## src/rtl/seq_pkg.sv

```systemverilog
// Shared types and constants for the stage sequencer.
package seq_pkg;

    localparam int SEQ_IDX_W = 4;

    typedef enum logic [1:0] {
        ST_IDLE = 2'd0,
        ST_RUN  = 2'd1,
        ST_WAIT = 2'd2,
        ST_DONE = 2'd3
    } seq_state_e;

endpackage

```

## src/rtl/stage_sequencer.sv

```systemverilog
// Launches STAGES stages one after another, waiting for each ready (or timeout).
// Optional timeout/error logic is built only when SEQ_TIMEOUT_EN is defined.
module stage_sequencer
    import seq_pkg::*;
#(
    parameter int                STAGES     = 3,
    parameter int                TMO_CYCLES = 32768,
    parameter logic [STAGES-1:0] TMO_MASK   = '1
) (
    input  logic              clk,
    input  logic              reset,
    input  logic              host_start_in,
    input  logic              abort_in,
    input  logic [STAGES-1:0] stage_rdy_in,
    output logic [STAGES-1:0] stage_start_out,
    output logic              rdy_out,
    output logic              done_out,
    output logic              err_out,
    output logic [3:0]        err_stage_out
);

    localparam logic [SEQ_IDX_W-1:0] LAST_IDX = SEQ_IDX_W'(STAGES - 1);

    generate
        if (STAGES < 1 || STAGES > 16) begin : g_bad_stages
            $error("stage_sequencer: STAGES must be in 1..16");
        end
        if (TMO_CYCLES < 2 || TMO_CYCLES > 65536) begin : g_bad_tmo
            $error("stage_sequencer: TMO_CYCLES must be in 2..65536");
        end
        if ($bits(TMO_MASK) != STAGES) begin : g_bad_mask
            $error("stage_sequencer: TMO_MASK must be STAGES bits wide");
        end
    endgenerate

    seq_state_e            r_state;
    seq_state_e            w_state_nxt;
    logic [SEQ_IDX_W-1:0]  r_idx;
    logic                  r_host_q;
    logic                  r_rst_q;
    logic [STAGES-1:0]     r_start;
    logic                  r_done;

    logic [STAGES-1:0]     w_onehot;
    logic [STAGES-1:0]     w_start_nxt;
    logic                  w_done_nxt;
    logic                  w_idx_inc;
    logic                  w_rdy_sel;
    logic                  w_edge;
    logic                  w_go;
    logic                  w_accept;
    logic                  w_tmo;
    logic                  w_adv;
    logic                  w_last;

    // Ready is only honoured once the start pulse for that stage has dropped.
    always_comb begin
        w_onehot  = '0;
        w_rdy_sel = 1'b0;
        for (int k = 0; k < STAGES; k++) begin
            w_onehot[k] = (r_idx == SEQ_IDX_W'(k));
            w_rdy_sel   = w_rdy_sel | (w_onehot[k] & stage_rdy_in[k] & ~r_start[k]);
        end
    end

    // r_rst_q masks the first cycle after reset so a level held through release is not an edge.
    assign w_edge   = host_start_in & ~r_host_q & ~r_rst_q;
    assign w_go     = (r_state == ST_IDLE) && w_edge && !abort_in;
    assign w_accept = (r_state == ST_WAIT) && w_rdy_sel;
    assign w_adv    = w_accept | w_tmo;
    assign w_last   = (r_idx == LAST_IDX);

    always_ff @(posedge clk) begin
        if (reset) begin
            r_state <= ST_IDLE;
        end else begin
            r_state <= w_state_nxt;
        end
    end

    always_comb begin
        w_state_nxt = r_state;
        case (r_state)
            ST_IDLE: if (w_go) w_state_nxt = ST_RUN;
            ST_RUN:  w_state_nxt = ST_WAIT;
            ST_WAIT: if (w_adv) w_state_nxt = w_last ? ST_DONE : ST_RUN;
            ST_DONE: w_state_nxt = ST_IDLE;
            default: w_state_nxt = ST_IDLE;
        endcase
        if (abort_in) begin
            w_state_nxt = ST_IDLE;
        end
    end

    always_comb begin
        w_start_nxt = '0;
        w_done_nxt  = 1'b0;
        w_idx_inc   = 1'b0;
        if (!abort_in) begin
            if (r_state == ST_RUN)  w_start_nxt = w_onehot;
            if (r_state == ST_DONE) w_done_nxt  = 1'b1;
            if (r_state == ST_WAIT && w_adv && !w_last) w_idx_inc = 1'b1;
        end
    end

    always_ff @(posedge clk) begin
        if (reset) begin
            r_idx    <= '0;
            r_host_q <= 1'b0;
            r_rst_q  <= 1'b1;
            r_start  <= '0;
            r_done   <= 1'b0;
        end else begin
            r_host_q <= host_start_in;
            r_rst_q  <= 1'b0;
            r_start  <= w_start_nxt;
            r_done   <= w_done_nxt;
            if (w_go) begin
                r_idx <= '0;
            end else if (w_idx_inc) begin
                r_idx <= r_idx + SEQ_IDX_W'(1);
            end
        end
    end

`ifdef SEQ_TIMEOUT_EN
    localparam logic [15:0] TMO_LAST = 16'(TMO_CYCLES - 1);

    logic [15:0] r_cnt;
    logic        r_err;
    logic [3:0]  r_err_stage;
    logic        w_mask_sel;

    assign w_mask_sel = |(w_onehot & TMO_MASK);
    // A ready arriving on the timeout cycle wins, so no error is flagged then.
    assign w_tmo      = (r_state == ST_WAIT) && !w_rdy_sel && w_mask_sel && (r_cnt == TMO_LAST);

    always_ff @(posedge clk) begin
        if (reset) begin
            r_cnt       <= '0;
            r_err       <= 1'b0;
            r_err_stage <= '0;
        end else begin
            if (r_state == ST_RUN) begin
                r_cnt <= '0;
            end else if (r_state == ST_WAIT) begin
                r_cnt <= r_cnt + 16'd1;
            end
            if (w_go) begin
                r_err       <= 1'b0;
                r_err_stage <= '0;
            end else if (w_tmo && !abort_in) begin
                r_err <= 1'b1;
                if (!r_err) r_err_stage <= r_idx;
            end
        end
    end

    assign err_out       = r_err;
    assign err_stage_out = r_err_stage;
`else
    assign w_tmo         = 1'b0;
    assign err_out       = 1'b0;
    assign err_stage_out = 4'd0;
`endif

    assign stage_start_out = r_start;
    assign done_out        = r_done;
    assign rdy_out         = (r_state == ST_IDLE);

endmodule

```

## config.mk

```make
export PLATFORM = ihp-sg13g2
export DESIGN_NAME = stage_sequencer
export DESIGN_NICKNAME = d
export VERILOG_FILES = /design/src/rtl/seq_pkg.sv /design/src/rtl/stage_sequencer.sv
export SDC_FILE = /design/constraint.sdc
export NUM_CORES = 1
export LEC_CHECK = 0
export BUFFER_PORTS_ARGS = -buffer_cell sg13g2_buf_2
export CORE_AREA = 20 20 83 86
export DETAILED_ROUTE_END_ITERATION = 12
export DIE_AREA = 0 0 103 106
export PLACE_DENSITY_LB_ADDON = 0.3
export SLEW_MARGIN = 10
export SYNTH_ARGS = -nofsm -noshare
export SYNTH_HDL_FRONTEND = slang
export SYNTH_SLANG_ARGS = --single-unit
```

## constraint.sdc

```tcl
create_clock -name clk -period 0.8 [get_ports clk]
set_input_delay 0.08 -clock clk [delete_from_list [all_inputs] [get_ports clk]]
set_output_delay 0.08 -clock clk [all_outputs]
set_load 0.005 [all_outputs]
```

## ihp-sg13g2_excerpts/config.mk

```make
# Excerpt of ihp-sg13g2/config.mk
# The design's config.mk overrides what is set with ?=.
export DONT_USE_CELLS += \
sg13g2_lgcp_1 \
sg13g2_sighold \
sg13g2_slgcp_1 \
sg13g2_dfrbp_2
export CORE_MARGIN ?= 17.5
export PLACE_DENSITY ?= 0.65
export MIN_ROUTING_LAYER    ?= Metal2
export MAX_ROUTING_LAYER    ?= Metal5
```

## ihp-sg13g2_excerpts/tech.lef

```lef
# Excerpt of ihp-sg13g2/lef/sg13g2_tech.lef
LAYER Metal1
  TYPE ROUTING ;
  DIRECTION HORIZONTAL ;
  PITCH 0.42 ;
  WIDTH 0.16 ;
END Metal1
LAYER Metal2
  TYPE ROUTING ;
  DIRECTION VERTICAL ;
  PITCH 0.48 ;
  WIDTH 0.20 ;
END Metal2
LAYER Metal3
  TYPE ROUTING ;
  DIRECTION HORIZONTAL ;
  PITCH 0.42 ;
  WIDTH 0.20 ;
END Metal3
LAYER Metal4
  TYPE ROUTING ;
  DIRECTION VERTICAL ;
  PITCH 0.48 ;
  WIDTH 0.20 ;
END Metal4
LAYER Metal5
  TYPE ROUTING ;
  DIRECTION HORIZONTAL ;
  PITCH 0.42 ;
  WIDTH 0.20 ;
END Metal5
# Excerpt of ihp-sg13g2/lef/sg13g2_stdcell.lef
SITE CoreSite
  CLASS CORE ;
  SIZE 0.48 BY 3.78 ;
END CoreSite
```

## ihp-sg13g2_excerpts/setRC.tcl

```tcl
# Excerpt of ihp-sg13g2/setRC.tcl
# kohm/um and pF/um, for estimates until the routed wires are extracted.
set_layer_rc -layer Metal2 -resistance 2.53519E-03 -capacitance 1.69121E-04
set_layer_rc -layer Metal3 -resistance 1.54329E-03 -capacitance 1.82832E-04
set_layer_rc -layer Metal4 -resistance 6.31424E-04 -capacitance 1.66454E-04
set_layer_rc -layer Metal5 -resistance 6.84051E-04 -capacitance 8.57431E-05
set_wire_rc -signal -resistance 2.07259E-03 -capacitance 1.73072E-04
set_wire_rc -clock -resistance 2.48603E-03 -capacitance 1.44812E-04
```

## ihp-sg13g2_excerpts/cells.lib

```liberty
/* Parts of the Liberty data used for synthesis and timing (excerpt, values as in the source).
   Cells: for some kinds of gate, the type with the most instances after synthesis of run 1. Some
   cells of the worst setup path after layout of run 1 are included. Some of that path's arcs have
   their delay table, in full. Other cells, attributes and tables are omitted. */
/* ihp-sg13g2/lib/sg13g2_stdcell_typ_1p20V_25C.lib */
library (sg13g2_stdcell_typ_1p20V_25C) {
  delay_model : table_lookup;
  capacitive_load_unit (1,pf);
  leakage_power_unit : "1pW";
  time_unit : "1ns";
  voltage_unit : "1V";
  nom_temperature : 25;
  nom_voltage : 1.2;
  operating_conditions (sg13g2_stdcell_typ_1p20V_25C) {
    process : 1;
    temperature : 25;
    voltage : 1.2;
  }
  lu_table_template (TIMING_DELAY_7x7ds1) {
    variable_1 : input_net_transition;
    variable_2 : total_output_net_capacitance;
  }
  cell (sg13g2_and2_1) {
    area : 9.072;
    cell_leakage_power : 137.61;
    pin (X) {
      direction : "output";
      function : "(A*B)";
      timing () {
        related_pin : "A";
        timing_sense : positive_unate;
        timing_type : combinational;
        cell_rise (TIMING_DELAY_7x7ds1) {
          index_1 ("0.0186, 0.0966, 0.174, 0.3294, 0.6408, 1.263, 2.5074");
          index_2 ("0.001, 0.0234, 0.039, 0.0648, 0.108, 0.18, 0.3");
          values ( \
            "0.0662975, 0.135082, 0.178785, 0.250414, 0.370133, 0.569514, 0.901405", \
            "0.0984872, 0.168245, 0.211872, 0.283658, 0.403311, 0.603293, 0.934841", \
            "0.119611, 0.190195, 0.234048, 0.305842, 0.425474, 0.624939, 0.957404", \
            "0.149466, 0.222967, 0.266575, 0.337999, 0.457728, 0.657588, 0.989787", \
            "0.189275, 0.270038, 0.31354, 0.384691, 0.503639, 0.703789, 1.03538", \
            "0.24278, 0.336912, 0.380839, 0.4522, 0.570777, 0.769751, 1.10164", \
            "0.314294, 0.430414, 0.478318, 0.550556, 0.670703, 0.870141, 1.2022" \
          );
        }
      }
    }
    pin (A) {
      direction : "input";
      capacitance : 0.00254256;
      rise_capacitance : 0.00254437;
      fall_capacitance : 0.00254074;
    }
    pin (B) {
      direction : "input";
      capacitance : 0.00253612;
      rise_capacitance : 0.0025895;
      fall_capacitance : 0.00248274;
    }
  }
  cell (sg13g2_buf_1) {
    area : 7.2576;
    cell_leakage_power : 110.317;
    pin (X) {
      direction : "output";
      function : "A";
    }
    pin (A) {
      direction : "input";
      capacitance : 0.00226339;
      rise_capacitance : 0.00229273;
      fall_capacitance : 0.00223405;
    }
  }
  cell (sg13g2_dfrbpq_1) {
    area : 48.9888;
    cell_leakage_power : 510.516;
    pin (Q) {
      direction : "output";
      function : "IQ";
    }
    pin (CLK) {
      direction : "input";
      capacitance : 0.00276968;
      rise_capacitance : 0.00296935;
      fall_capacitance : 0.00253673;
    }
    pin (D) {
      direction : "input";
      capacitance : 0.00141962;
      rise_capacitance : 0.00140953;
      fall_capacitance : 0.00142972;
    }
    pin (RESET_B) {
      direction : "input";
      capacitance : 0.00508666;
      rise_capacitance : 0.00509659;
      fall_capacitance : 0.00507838;
    }
    ff (IQ,IQN) {
      clear : "RESET_B'";
      clocked_on : "CLK";
      next_state : "D";
    }
  }
  cell (sg13g2_inv_1) {
    area : 5.4432;
    cell_leakage_power : 63.0032;
    pin (Y) {
      direction : "output";
      function : "!(A)";
    }
    pin (A) {
      direction : "input";
      capacitance : 0.00286745;
      rise_capacitance : 0.0029192;
      fall_capacitance : 0.00281571;
    }
  }
  cell (sg13g2_nor3_1) {
    area : 9.072;
    cell_leakage_power : 95.0841;
    pin (Y) {
      direction : "output";
      function : "!(A+B+C)";
    }
    pin (A) {
      direction : "input";
      capacitance : 0.00301098;
      rise_capacitance : 0.00297013;
      fall_capacitance : 0.00305182;
    }
    pin (B) {
      direction : "input";
      capacitance : 0.00302226;
      rise_capacitance : 0.00301265;
      fall_capacitance : 0.00303188;
    }
    pin (C) {
      direction : "input";
      capacitance : 0.00289876;
      rise_capacitance : 0.00297618;
      fall_capacitance : 0.00282134;
    }
  }
  cell (sg13g2_or4_1) {
    area : 14.5152;
    pin (X) {
      direction : "output";
      function : "(A+B+C+D)";
      timing () {
        related_pin : "C";
        timing_sense : positive_unate;
        timing_type : combinational;
        cell_fall (TIMING_DELAY_7x7ds1) {
          index_1 ("0.0186, 0.0966, 0.174, 0.3294, 0.6408, 1.263, 2.5074");
          index_2 ("0.001, 0.0234, 0.039, 0.0648, 0.108, 0.18, 0.3");
          values ( \
            "0.166238, 0.252877, 0.294672, 0.356589, 0.454799, 0.615515, 0.882243", \
            "0.191865, 0.279143, 0.320768, 0.382448, 0.481033, 0.642073, 0.908289", \
            "0.213231, 0.301363, 0.343039, 0.405562, 0.50387, 0.664672, 0.931329", \
            "0.247228, 0.338341, 0.380683, 0.443769, 0.542969, 0.704174, 0.971078", \
            "0.297217, 0.393971, 0.437515, 0.501449, 0.600507, 0.762731, 1.03029", \
            "0.365647, 0.474943, 0.520786, 0.586176, 0.686071, 0.84759, 1.11574", \
            "0.463388, 0.592386, 0.643482, 0.712625, 0.816076, 0.978397, 1.24595" \
          );
        }
      }
    }
    pin (A) {
      direction : "input";
      capacitance : 0.00258785;
      rise_capacitance : 0.00260102;
      fall_capacitance : 0.00257468;
    }
    pin (B) {
      direction : "input";
      capacitance : 0.00249715;
      rise_capacitance : 0.00253225;
      fall_capacitance : 0.00246206;
    }
    pin (C) {
      direction : "input";
      capacitance : 0.00246439;
      rise_capacitance : 0.00251537;
      fall_capacitance : 0.00241342;
    }
    pin (D) {
      direction : "input";
      capacitance : 0.00238229;
      rise_capacitance : 0.00248657;
      fall_capacitance : 0.00227801;
    }
  }
}
```

# Yosys cells after proc, flatten, opt, wreduce, memory -nomap -nowiden
# Cells that the tools add are included.
[classes]
bitwise_logic = 16
eq_ne = 7
n_reduce_logical = 13
mux = 8
addsub = 1
[op_table]
columns = ["operator", "n"]
rows = [
  ["$and 1x1->1", 8],
  ["$pmux 2 s4", 1],
  ["$mux 2", 3],
  ["$not 1->1", 6],
  ["$logic_and 1x1->1", 5],
  ["$add 4x1->4 const B", 1],
  ["$eq 2x2->1 const B", 2],
  ["$eq 4x1->1 const B", 1],
  ["$eq 4x2->1 const B", 1],
  ["$logic_not 4->1", 1],
  ["$mux 1", 4],
  ["$reduce_or 2->1", 2],
  ["$reduce_or 3->1", 1],
  ["$eq 2x1->1 const B", 1],
  ["$logic_not 1->1", 2],
  ["$logic_not 2->1", 1],
  ["$ne 2x1->1 const B", 1],
  ["$ne 2x2->1 const B", 1],
  ["$or 1x1->1", 2],
  ["$reduce_and 2->1", 1],
]
[totals]
register_bits = 12
out_inout_bits = 10

# Logic depth before layout (Yosys ltp)
# Gate-level depths: netlist of run 1.
[logic_depth]
depth_word = 10
ltp_mapped = 4
mapped_depth_nobuf = 4

# Worst setup path after synthesis of run 1
# OpenSTA, ideal clock, no wires.
[synth_timing]
path_type = "reg2reg"
start = "register r_idx[0]"
end = "register r_idx[0]"
slack_ps = -32
path_buffers = 0
setup_time_ps = 118
period_less_slack_ps = 832
path_stages_with_launch = 5
t_required_ps = 682
arrival_time_ps = 713
cell_sequence = "dfrbpq_1 > and2_1 > a22oi_1 > or4_1 > mux2_1"
[synth_between]
elab_chain_len = 10
[synth_lines]
columns = ["element", "line", "rtl"]
rows = [
  ["start, declared", "stage_sequencer.sv:38", "logic [SEQ_IDX_W-1:0] r_idx;"],
  ["start signal, assigned", "stage_sequencer.sv:121", "r_idx <= r_idx + SEQ_IDX_W'(1);"],
  ["$eq 4x1->1 or $logic_not 4->1 (tied branches)", "stage_sequencer.sv:61", "w_onehot[k] = (r_idx == SEQ_IDX_W'(k));"],
  ["$and 1x1->1 (2 in a row)", "stage_sequencer.sv:62", "w_rdy_sel = w_rdy_sel | (w_onehot[k] & stage_rdy_in[k] & ~r_start[k]);"],
  ["$or 1x1->1 (2 in a row)", "stage_sequencer.sv:62", ""],
  ["$logic_and 1x1->1", "stage_sequencer.sv:69", "assign w_accept = (r_state == ST_WAIT) && w_rdy_sel;"],
  ["$logic_and 1x1->1 (2 in a row)", "stage_sequencer.sv:102", "if (r_state == ST_WAIT && w_adv && !w_last) w_idx_inc = 1'b1;"],
  ["$mux 1", "stage_sequencer.sv:102", ""],
  ["$mux 1", "stage_sequencer.sv:99", "if (!abort_in) begin"],
]
# Several ways; a longest one is shown, not always the timed one.
# A chain may end at the register's enable or synchronous reset.

# Worst setup path after layout of run 1
# Ends and elaborated chain as after synthesis.

# Use of the excerpt's cells after synthesis of run 1
[synth_cell_usage]
columns = ["cell", "n", "total_area_um2"]
rows = [
  ["dfrbpq_1", 12, 587.9],
  ["nor3_1", 8, 72.6],
  ["buf_1", 5, 36.3],
  ["and2_1", 4, 36.3],
  ["inv_1", 4, 21.8],
  ["or4_1", 1, 14.5],
  ["other types (19)", 29, 293.9],
  ["total", 63, 1063.2],
]

# Slew, load and delay along the final worst setup path of run 1
# Loads are pin plus wire capacitance. Wire resistance can move a delay away from a plain table lookup.
[layout_path_start]
path_type = "reg2reg"
launch_clock_arrival_ns = 0.1637
[layout_arcs]
columns = ["cell", "pins", "edges", "input_wire_delay_ns", "in_slew_ns", "fanout", "load_cap_pF", "arc_delay_ns", "t_out_ns"]
rows = [
  ["dfrbpq_2", "CLK -> Q", "rise -> rise", 0.0000, 0.0631, 6, 0.0207, 0.2197, 0.3834],
  ["and2_1", "A -> X", "rise -> rise", 0.0001, 0.0542, 1, 0.0041, 0.0904, 0.4740],
  ["a22oi_1", "A2 -> Y", "rise -> fall", 0.0000, 0.0308, 2, 0.0078, 0.0822, 0.5562],
  ["or4_1", "C -> X", "fall -> fall", 0.0001, 0.0693, 1, 0.0064, 0.2038, 0.7601],
  ["mux2_1", "S -> X", "fall -> rise", 0.0001, 0.0511, 1, 0.0040, 0.1386, 0.8987],
]
[layout_capture]
arrival_time_ns = 0.8988
t_required_ns = 0.8513
slack_ns = -0.0475

==> results of run 1 <==
-- power breakdown --
| part | internal, W | switching (W) |
|---|---|---|
| logic | 0.0000217 | 0.0000299 |
| clock network | 0.0000889 | 0.000118 |
| registers | 0.000809 | 0.00000172 |
-- registers in the layout (all words and copies together), names as in the netlist --
name and flops:
r_state 2, stage_start_out 3, r_idx 4, r_host_q 1, r_rst_q 1, done_out 1
-- per-layer routing --
metal   wire length, um  global-route usage [%]
Metal2              953                    6.25
Metal5                0                       0
Metal3              804                    3.98
Metal4               45                       0
-- cell families after synthesis --
group	count (synthesis)	synth area share, %
AND/OR/NAND/NOR	33	30.5
flip-flops	12	55.3
buffers and inverters	10	6.14
AO/OA/AOI/OAI	5	4.95
other	2	1.37
multiplexers	1	1.71
-- what timing repair did --
| item | in CTS | in global routing |
|---|---|---|
| setup buffers | 2 | 1 |
| pin swaps | 3 | 2 |
| resized for setup | 1 | 2 |
| endpoints found under the hold margin | 0 | 0 |
| endpoints found under the setup margin | 2 | 8 |
| gates cloned | 0 | 0 |
| hold buffers | 0 | 0 |
-- cell type report --
cell class / count / area, um2
tie cells: 17 / 123
multi-input cells: 39 / 410
fillers: 251 / 2380
flip-flops and latches: 12 / 590
repair buffers: 25 / 209
clock buffers: 4 / 34.5
inverters: 5 / 30.8
-- worst max-delay path: cells and delay by family, from the launching register on --
kind             cells  cell delay, ps
AO/OA/AOI/OAI        1              80
flip-flops           1             220
multiplexers         1             140
AND/OR/NAND/NOR      2             290
-- placed cells by master, fill, tap and decap left out, types with 2 or more instances in the layout --
cell type,n
nor3_2,3
nand2b_1,2
nor2b_1,3
and2_1,4
buf_2,14
nor2_1,6
dfrbpq_1,11
inv_1,3
o21ai_1,2
tiehi,12
tielo,5
buf_1,14
inv_2,2
nor3_1,6
nand3b_1,2
-- how the worst max path moves through the flow --
| stage | slack [ps] | depth (start not counted) | to |
|---|---|---|---|
| after floorplan | 4 | 4 | r_idx[0] |
| after global placement | -20 | 4 | r_state[0] |
| after detailed placement | -40 | 4 | r_idx[0] |
| after CTS | -50 | 4 | r_idx[0] |
| after global routing | -120 | 4 | r_idx[0] |
| final | -50 | 4 | r_idx[0] |
-- per-stage QoR --
step,hold WS [ps],utilization [%],instance area [um2],cells
floorplan,112,-,1170,78
global placement,243,34.9,1320,95
detailed placement,245,34.9,1320,95
CTS,61.8,36.4,1370,101
global route,55.5,37.0,1400,102
finish,67.3,37.0,1400,102
==> summary.txt, run 1 <==
Critical path
  – Worst EP required: 850 ps
  – Crit path cell chain: and2_1 -> a22oi_1 -> or4_1 -> mux2_1
  – Nature of the critical path endpoint: register
  – R2R Path End: r_idx[0]
  – CP peak stage delay: approximately 220 ps
  – Worst-path maximum fanout: 6
  – Setup slack, reg-to-reg: -50 ps
  – Reg2Reg Depth: 4
  – Critical Path Slowest Stage Cell: dfrbpq_2
  – Critical path class: register to register
  – Crit path from: r_idx[0]
  – Critical path arrival: 900 ps
  – Reg2reg start: r_idx[0]
  – Worst setup SP type: register

Logic synthesis
  – Most frequent cells after synthesis: dfrbpq_1 (12), nor3_1 (8), nor2_1 (6), buf_1 (5)
  – Netlist cell types: 25
  – Synth Register Bits: 12
  – Most common cell in the synthesized netlist: dfrbpq_1
  – Post-Syn Instances: 63
  – Most area-hungry cell type in the Yosys netlist: dfrbpq_1
  – Register area share after synthesis: 55.3%
  – Main area contributors after synthesis: dfrbpq_1 (55%), nor3_1 (6.8%), nor2_1 (4.1%)
  – Avg Cell Area, Syn: 16.9 um2
  – Yosys top cell area share: 55.3%
  – Mapped Area: 1060 um2
  – Yosys warns: 1
  – Main synth FF type: dfrbpq_1

Detailed routing
  – Wire per inst: 17.7 um
  – Final ANT Viol Nets: 0
  – DRC viols: 0
  – Routed WL: 1800 um
  – DR vias/cell: 4.74
  – Routed via count: 483
  – Iter 0 DRT Violations: 18
  – First-pass detailed-route iteration total: 4

STA
  – Post-route clock period utilization: 106%
  – Pins over their fanout limit: 0
  – Fmax: 1180 MHz
  – Fin. max-slew vios: 0
  – Skew final: approximately 3.7 ps
  – PnR worst setup slack: -47.5 ps
  – Setup repair after global routing missed its margin: yes
  – Worst Tran Pin Value: 169 ps
  – Fin Setup TNS: -48.4 ps
  – Min Clock Period, post-route: between 800 and 900 ps
  – Setup-failing EPs final: 2
  – Normalized max-slew margin: 93.3%
  – Hold Fails Final Rpt: 0

Die
  – Core Region: around 3800 um2
  – Ports: 17
  – Die Ht: 106 um
  – Overall die width: 103 um
  – Rows: 16
  – Die ar.: between 10000 and 15000 um2
  – Tapcells: 0
  – Initial Util: 28.2%

Power and ir drop
  – Worst vdd ir: between 0.004 and 0.005 V
  – Leakage power: 152 nW
  – Cell Pwr Density: about 770 nW/um2
  – Tot Pwr: 0.00107 W

Global routing
  – Total Routing Usage GR: 2.48%
  – Largest net degree at the start of global routing: 8
  – GRT overflow: 0
  – Vias in the first global route: 529
  – First-pass GRT wire length: 2930 um
  – Initial antenna violation count: 0

Cells and area
  – Ant. Diodes: 0
  – Final nets: 110
  – Fraction of layout cells with a size suffix above 1: between 20% and 30%
  – P&R area growth vs syn: 31.4%

Min path
  – Hold endpoint: r_host_q
  – Hold Path Depth: 2
  – Hold Path Class: input port to register
  – Hold Path Origin: host_start_in

CTS
  – Clock buffer depth: 2
  – Clock Pin Slew Worst Setup and Hold Paths: roughly 60 ps
  – TritonCTS buffer count: 3
  – # H-tree levels: 1
  – CTS tree: done
  – Sink Count: 12
  – CTS root buffer: buf_2
  – Worst skew pair latency: 170 ps

Placement
  – # port buffers: 11
  – Gpl congestion: 0.471
  – Dpl hpwl: around 1500 um
  – DP Worst Slack: -35.8 ps

Run status
  – Status: complete, but fails checks
  – Failing checks: negative setup slack

Run
  – Max-cap violation count: 0
Power figures use the tool's default switching activity.
==> inputs of run 2 (changes only) <==
--- a/config.mk
+++ b/config.mk
@@ -5,11 +5,12 @@
 export SDC_FILE = /design/constraint.sdc
 export NUM_CORES = 1
 export LEC_CHECK = 0
-export BUFFER_PORTS_ARGS = -buffer_cell sg13g2_buf_2
 export CORE_AREA = 20 20 83 86
 export DETAILED_ROUTE_END_ITERATION = 12
 export DIE_AREA = 0 0 103 106
+export DONT_BUFFER_PORTS = 1
 export PLACE_DENSITY_LB_ADDON = 0.3
+export RECOVER_POWER = 50
 export SLEW_MARGIN = 10
 export SYNTH_ARGS = -nofsm -noshare
 export SYNTH_HDL_FRONTEND = slang
==> summary.txt, run 2 (synthesis gave the netlist of run 1 again) <==
Run status
  – Status: complete, but fails checks (unchanged)
  – Failing checks: negative setup slack (unchanged)

CTS
  – Worst skew pair latency: 170 ps (about the same)
  – TritonCTS buffer count: 3 (unchanged)
  – Clock buffer depth: 2 (unchanged)
  – # H-tree levels: 1 (unchanged)
  – CTS tree: done (unchanged)
  – Sink Count: 12 (unchanged)
  – CTS root buffer: buf_2 (unchanged)
  – Clock Pin Slew Worst Setup and Hold Paths: 70 ps (was 60 ps)

Global routing
  – Vias in the first global route: 449 (was 529)
  – Total Routing Usage GR: 2.52% (was 2.48%)
  – Largest net degree at the start of global routing: 8 (unchanged)
  – GRT overflow: 0 (unchanged)
  – Initial antenna violation count: 0 (unchanged)
  – First-pass GRT wire length: 2890 um (was 2930 um)

STA
  – Min Clock Period, post-route: 890 ps (was 847 ps)
  – Setup-failing EPs final: 2 (unchanged)
  – Post-route clock period utilization: 111% (was 106%)
  – PnR worst setup slack: -89.5 ps (was -47.5 ps)
  – Setup repair after global routing missed its margin: yes (unchanged)
  – Skew final: 1.33 ps (was 3.67 ps)
  – Normalized max-slew margin: 93.0% (was 93.3%)
  – Fmax: 1120 MHz (was 1180 MHz)
  – Worst Tran Pin Value: 175 ps (was 169 ps)
  – Hold Fails Final Rpt: 0 (unchanged)
  – Pins over their fanout limit: 0 (unchanged)
  – Fin. max-slew vios: 0 (unchanged)

Power and ir drop
  – Worst vdd ir: 0.00527 V (was 0.00462 V)
  – Tot Pwr: 0.00106 W (was 0.00107 W)
  – Flop pwr share: 76.2% (was 75.8%)
  – Combinational power share: 4.3% (was 4.8%)
  – Psw: 0.000147 W (was 0.000150 W)
  – Leakage power: 152 nW (about the same)
  – Clk pwr share: 19.6% (was 19.4%)
  – Switching Share: 13.8% (was 14.0%)
  – Pint: 0.000918 W (was 0.000920 W)
  – Cell Pwr Density: 785 nW/um2 (was 766 nW/um2)

Critical path
  – Setup slack, reg-to-reg: -90 ps (was -50 ps)
  – Worst-path maximum fanout: 7 (was 6)
  – Critical path arrival: 940 ps (was 900 ps)
  – Worst EP required: 850 ps (about the same)
  – Nature of the critical path endpoint: register (unchanged)
  – Critical path class: register to register (unchanged)
  – Worst setup SP type: register (unchanged)

Detailed routing
  – Iter 0 DRT Violations: 43 (was 18)
  – First-pass detailed-route iteration total: 4 (unchanged)
  – Routed via count: 460 (was 483)
  – DRC viols: 0 (unchanged)
  – Wire per inst: 19.5 um (was 17.7 um)
  – Routed WL: 1860 um (was 1800 um)
  – Final ANT Viol Nets: 0 (unchanged)
  – DR vias/cell: 4.84 (was 4.74)

Placement
  – Gpl congestion: 0.471 (about the same)
  – # port buffers: 0 (was 11)
  – Dpl hpwl: 1430 um (was 1460 um)
  – DP Worst Slack: -56.2 ps (was -35.8 ps)

Cells and area
  – Util after Layout: 35.9% (was 37.0%)
  – Register with the most flip-flops: r_idx (unchanged)
  – Fraction of layout cells with a size suffix above 1: 12.6% (was 21.6%)
  – P&R area growth vs syn: 27.5% (was 31.4%)
  – Most frequent cells in the layout: buf_1 (16), tiehi (12), dfrbpq_1 (11) (was buf_2 (14), buf_1 (14), tiehi (12))
  – Final nets: 103 (was 110)
  – Max reg flops: 4 (unchanged)
  – Commonest non-fill, non-tap cell in the layout: buf_1
  – Ant. Diodes: 0 (unchanged)

Die
  – Tapcells: 0 (unchanged)
  – Initial Util: 28.2% (unchanged)
  – Overall die width: 103 um (unchanged)
  – Ports: 17 (unchanged)
  – Core Region: 3770 um2 (unchanged)
  – Rows: 16 (unchanged)
  – Die Ht: 106 um (unchanged)
  – Die ar.: 10900 um2 (unchanged)

Run
  – Max-cap violation count: 0 (unchanged)

Min path
  – Hold Path Class: input port to register (unchanged)
## run 2: changes by cell type in the layout (fill, tap and decap cells not counted), sizes merged
| cell | before | now |
|---|---|---|
| buf | 29 | 20 |
| dlygate4sd3 | 0 | 2 |
## run 2: worst max-delay path, cell delays in order, from the launching register on
cell,delay [ps]
dfrbpq_2,230
and2_1,100
a22oi_1,90
or4_1,210
mux2_1,140
## run 2: stage by stage
stage               setup TNS (ps)  cells  instance area (um2)  hold WS, ps
floorplan                        0     78                 1170          112
global placement             -22.4     87                 1240          115
detailed placement           -93.1     87                 1240          115
CTS                           -142     93                 1310         50.6
global route                  -379     95                 1360         48.5
finish                        -123     95                 1360         55.2
## run 2: path summary, 6_finish.rpt
| kind | startpoint | end | cells past startpoint |
|---|---|---|---|
| worst max-delay path | r_idx[0] | r_idx[0] | 4 |
| worst min-delay path | reset | r_idx[3] | 2 |
| worst max register to register | r_idx[0] | r_idx[0] | 4 |
| worst min register to register | r_idx[3] | r_idx[3] | 1 |
## run 2: layer usage
layer / GRT usage (%) / up-vias / wire length, um
Metal2: 6.44 / 191 / 1050
Metal4: 0 / 0 / 21
Metal1: - / 265 / -
Metal5: 0 / - / 0
Metal3: 4.02 / 4 / 782
## run 2: final cells by class
cell class,instances,area [um2]
multi-input cells,39,423
repair buffers,18,156
clock buffers,4,34.5
flip-flops and latches,12,590
tie cells,17,123
inverters,5,29.0
fillers,260,2420
## run 2: what timing repair did
action	4_1_cts	5_1_grt
gates cloned	0	0
hold endpoints to repair	3	0
resized for setup	1	3
pin swaps	3	4
setup buffers	0	3
endpoints found under the setup margin	3	9
hold buffers	2	0
## run 2: power by group through the flow
| stage | logic (W) | clock network, W | registers [W] |
|---|---|---|---|
| after floorplan | 0.0000319 | 0 | 0.000826 |
| after global placement | 0.0000334 | 0 | 0.000826 |
| after detailed placement | 0.0000334 | 0 | 0.000826 |
| after CTS | 0.0000407 | 0.000217 | 0.000810 |
| after global routing | 0.0000518 | 0.000239 | 0.000808 |
| final | 0.0000456 | 0.000208 | 0.000811 |
==> inputs of run 3 (changes only) <==
--- a/config.mk
+++ b/config.mk
@@ -5,6 +5,7 @@
 export SDC_FILE = /design/constraint.sdc
 export NUM_CORES = 1
 export LEC_CHECK = 0
+export ABC_AREA = 1
 export CORE_AREA = 20 20 83 86
 export DETAILED_ROUTE_END_ITERATION = 12
 export DIE_AREA = 0 0 103 106
==> summary.txt, run 3 <==
Run status
  – Status: complete, but fails checks (unchanged)
  – Failing checks: negative setup slack (unchanged)

Cells and area
  – Final nets: 118 (was 103)
  – Ant. Diodes: 0 (unchanged)
  – Most frequent cells in the layout: buf_1 (19), tiehi (12) (was buf_1 (16), tiehi (12), dfrbpq_1 (11))
  – Register with the most flip-flops: r_idx (unchanged)
  – Multi-input gate area: 434 um2 (was 423 um2)
  – Fraction of layout cells with a size suffix above 1: 25.7% (was 12.6%)
  – Commonest non-fill, non-tap cell in the layout: buf_1 (unchanged)
  – Reg area: 595 um2 (was 590 um2)
  – # fillers: 264 (was 260)
  – Max reg flops: 4 (unchanged)
  – Layout Cells excl Fill: 109 (was 95)
  – P&R area growth vs syn: 37.5% (was 27.5%)

Logic synthesis
  – Yosys warns: 1 (unchanged)
  – Complex-gate fraction of the synthesized area: 1.71% (was 4.95%)
  – Register area share after synthesis: 55.5% (was 55.3%)
  – Synth Register Bits: 12 (unchanged)
  – Mapped Area: 1060 um2 (about the same)
  – Netlist cell types: 18 (was 25)
  – Avg Cell Area, Syn: 14.9 um2 (was 16.9 um2)
  – XOR/XNOR share of the synthesized area: 0% (unchanged)
  – Post-Syn Instances: 71 (was 63)
  – Main area contributors after synthesis: dfrbpq_1 (55%), nor2_1 (8.2%), nand3_1 (6.8%) (was dfrbpq_1 (55%), nor3_1 (6.8%), nor2_1 (4.1%))
  – Simple-gate share of the synthesized area: 32.7% (was 30.5%)
  – Main synth FF type: dfrbpq_1 (unchanged)
  – Mux contribution to synthesized area: 0% (was 1.71%)
  – Most area-hungry cell type in the Yosys netlist: dfrbpq_1 (unchanged)
  – Largest family of logic cells by synthesized area: simple AND/OR/NAND/NOR gates (unchanged)
  – Most frequent cells after synthesis: dfrbpq_1 (12), nor2_1 (12), inv_1 (9), nand3_1 (8), nand2_1 (7) (was dfrbpq_1 (12), nor3_1 (8), nor2_1 (6), buf_1 (5))
  – Yosys top cell area share: 55.5% (was 55.3%)

Detailed routing
  – Routed via count: 501 (was 460)
  – DR vias/cell: 4.60 (was 4.84)
  – DRC viols: 0 (unchanged)
  – Metal4 WL: 41 um (was 21 um)
  – Iter 0 DRT Violations: 23 (was 43)
  – WL Metal2: 1120 um (was 1050 um)
  – Routed WL: 1960 um (was 1860 um)
  – Final ANT Viol Nets: 0 (unchanged)
  – Metal3 wire length: 795 um (was 782 um)
  – First-pass detailed-route iteration total: 4 (unchanged)
  – Wire per inst: 18.0 um (was 19.5 um)

Power and ir drop
  – Pint: 0.000905 W (was 0.000918 W)
  – Worst vdd ir: 0.00665 V (was 0.00527 V)
  – Combinational power share: 4.8% (was 4.3%)
  – Flop pwr share: 76.4% (was 76.2%)
  – Clk pwr share: 18.8% (was 19.6%)
  – Cell Pwr Density: 728 nW/um2 (was 785 nW/um2)
  – Switching Share: 14.7% (was 13.8%)
  – Leakage power: 146 nW (was 152 nW)
  – Psw: 0.000156 W (was 0.000147 W)

STA
  – Post-route clock period utilization: 110% (was 111%)
  – Fmax: 1140 MHz (was 1120 MHz)
  – Fin. max-slew vios: 0 (unchanged)
  – Worst Tran Pin Value: 153 ps (was 175 ps)
  – Hold Slack: 33.4 ps (was 55.2 ps)
  – Skew final: 4.20 ps (was 1.33 ps)
  – Min Clock Period, post-route: 880 ps (was 890 ps)
  – Setup repair after global routing missed its margin: yes (unchanged)
  – PnR worst setup slack: -80.1 ps (was -89.5 ps)
  – Pins over their fanout limit: 0 (unchanged)
  – Setup-failing EPs final: 4 (was 2)
  – Normalized max-slew margin: 93.9% (was 93.0%)
  – Hold Fails Final Rpt: 0 (unchanged)

CTS
  – Worst skew pair latency: 170 ps (about the same)
  – TritonCTS buffer count: 3 (unchanged)
  – # H-tree levels: 1 (unchanged)
  – Clock Pin Slew Worst Setup and Hold Paths: 70 ps (about the same)
  – CTS root buffer: buf_2 (unchanged)
  – Sink Count: 12 (unchanged)
  – Clock buffer depth: 2 (unchanged)
  – CTS tree: done (unchanged)

Die
  – Die Ht: 106 um (unchanged)
  – Overall die width: 103 um (unchanged)
  – Rows: 16 (unchanged)
  – Initial Util: 28.1% (was 28.2%)
  – Tapcells: 0 (unchanged)
  – Core Region: 3770 um2 (unchanged)
  – Die ar.: 10900 um2 (unchanged)
  – Ports: 17 (unchanged)

Global routing
  – First-pass GRT wire length: 3150 um (was 2890 um)
  – Vias in the first global route: 525 (was 449)
  – Total Routing Usage GR: 2.76% (was 2.52%)
  – GRT overflow: 0 (unchanged)
  – Largest net degree at the start of global routing: 7 (was 8)
  – Initial antenna violation count: 0 (unchanged)

Placement
  – Dpl hpwl: 1400 um (was 1430 um)
  – Cells after DPL: 94 (was 87)
  – Gpl congestion: 0.475 (was 0.471)
  – # port buffers: 0 (unchanged)

Critical path
  – Worst EP required: 860 ps (was 850 ps)
  – Worst setup SP type: register (unchanged)
  – R2R Path End: r_idx[0] (unchanged)
  – Setup slack, reg-to-reg: -80 ps (was -90 ps)
  – Reg2reg start: r_idx[2] (was r_idx[0])
  – Worst-path maximum fanout: 5 (was 7)
  – Critical path class: register to register (unchanged)
  – Worst setup path endpoint: r_idx[0] (unchanged)
  – Reg2Reg Depth: 6 (was 4)
  – Crit path from: r_idx[2] (was r_idx[0])
  – Critical path arrival: 940 ps (about the same)
  – Nature of the critical path endpoint: register (unchanged)

Min path
  – Hold Path Class: input port to register (unchanged)

Run
  – Max-cap violation count: 0 (unchanged)
run 3: power groups by stage:
stage                     sequential (W)  clock [W]  combinational [W]
after detailed placement        0.000826          0          0.0000313
after CTS                       0.000808   0.000213          0.0000428
final                           0.000811   0.000199          0.0000508
after global routing            0.000808   0.000235          0.0000583
after global placement          0.000825          0          0.0000309
after floorplan                 0.000826          0          0.0000301
run 3: worst min path at each step:
stage	cells after the start	slack [ps]	start	endpoint
after floorplan	0	110	reset	r_rst_q
after global placement	0	110	reset	r_rst_q
after detailed placement	0	110	reset	r_rst_q
after CTS	3	40	reset	r_state[0]
after global routing	3	20	reset	r_idx[0]
final	3	30	reset	r_idx[0]
run 3: cell type report:
type,count,area share [%]
Inverter,10,3.99
Sequential cell,12,40.8
Multi-Input combinational cell,42,29.8
Clock buffer,3,1.87
Timing Repair Buffer,25,15.1
Tie cell,17,8.47
run 3: cell families after synthesis:
family / Yosys count
AO/OA/AOI/OAI: 2
buffers and inverters: 15
flip-flops: 12
other: 2
AND/OR/NAND/NOR: 40
run 3: critical path, cell delays in order, from the launching register on:
cell and delay [ps]:
dfrbpq_2 200, nor2_2 100, nand3_1 150, nand3_1 120, nand2_2 70, nand2_1 40, nor2b_2 90
run 3: metal layers:
metal | vias up | share of wire (%) | track usage [%]
Metal2 | 203 | 57 | 7.68
Metal4 | 0 | 2.1 | 0
Metal3 | 8 | 41 | 3.95
Metal1 | 290 | - | -
Metal5 | - | 0 | 0
run 3: stage by stage:
step	instance area [um2]	TNS [ps]	utilization, %	total power (W)	setup WS (ps)
after CTS	1400	-102	37.0	0.00106	-54.0
after detailed placement	1230	-151	32.5	0.000857	-62.7
after global routing	1460	-391	38.6	0.00110	-120
after floorplan	1170	0	-	0.000856	34.9
after global placement	1230	-94.8	32.5	0.000856	-50.3
final	1460	-236	38.6	0.00106	-80.1
run 3: what timing repair did:
item | 4_1_cts | 5_1_grt
gates resized for setup | 8 | 11
setup buffers | 7 | 3
cloned | 0 | 0
endpoints found under the hold margin | 3 | 0
setup endpoints to repair | 3 | 9
hold buffers | 3 | 0
pin swaps | 5 | 6
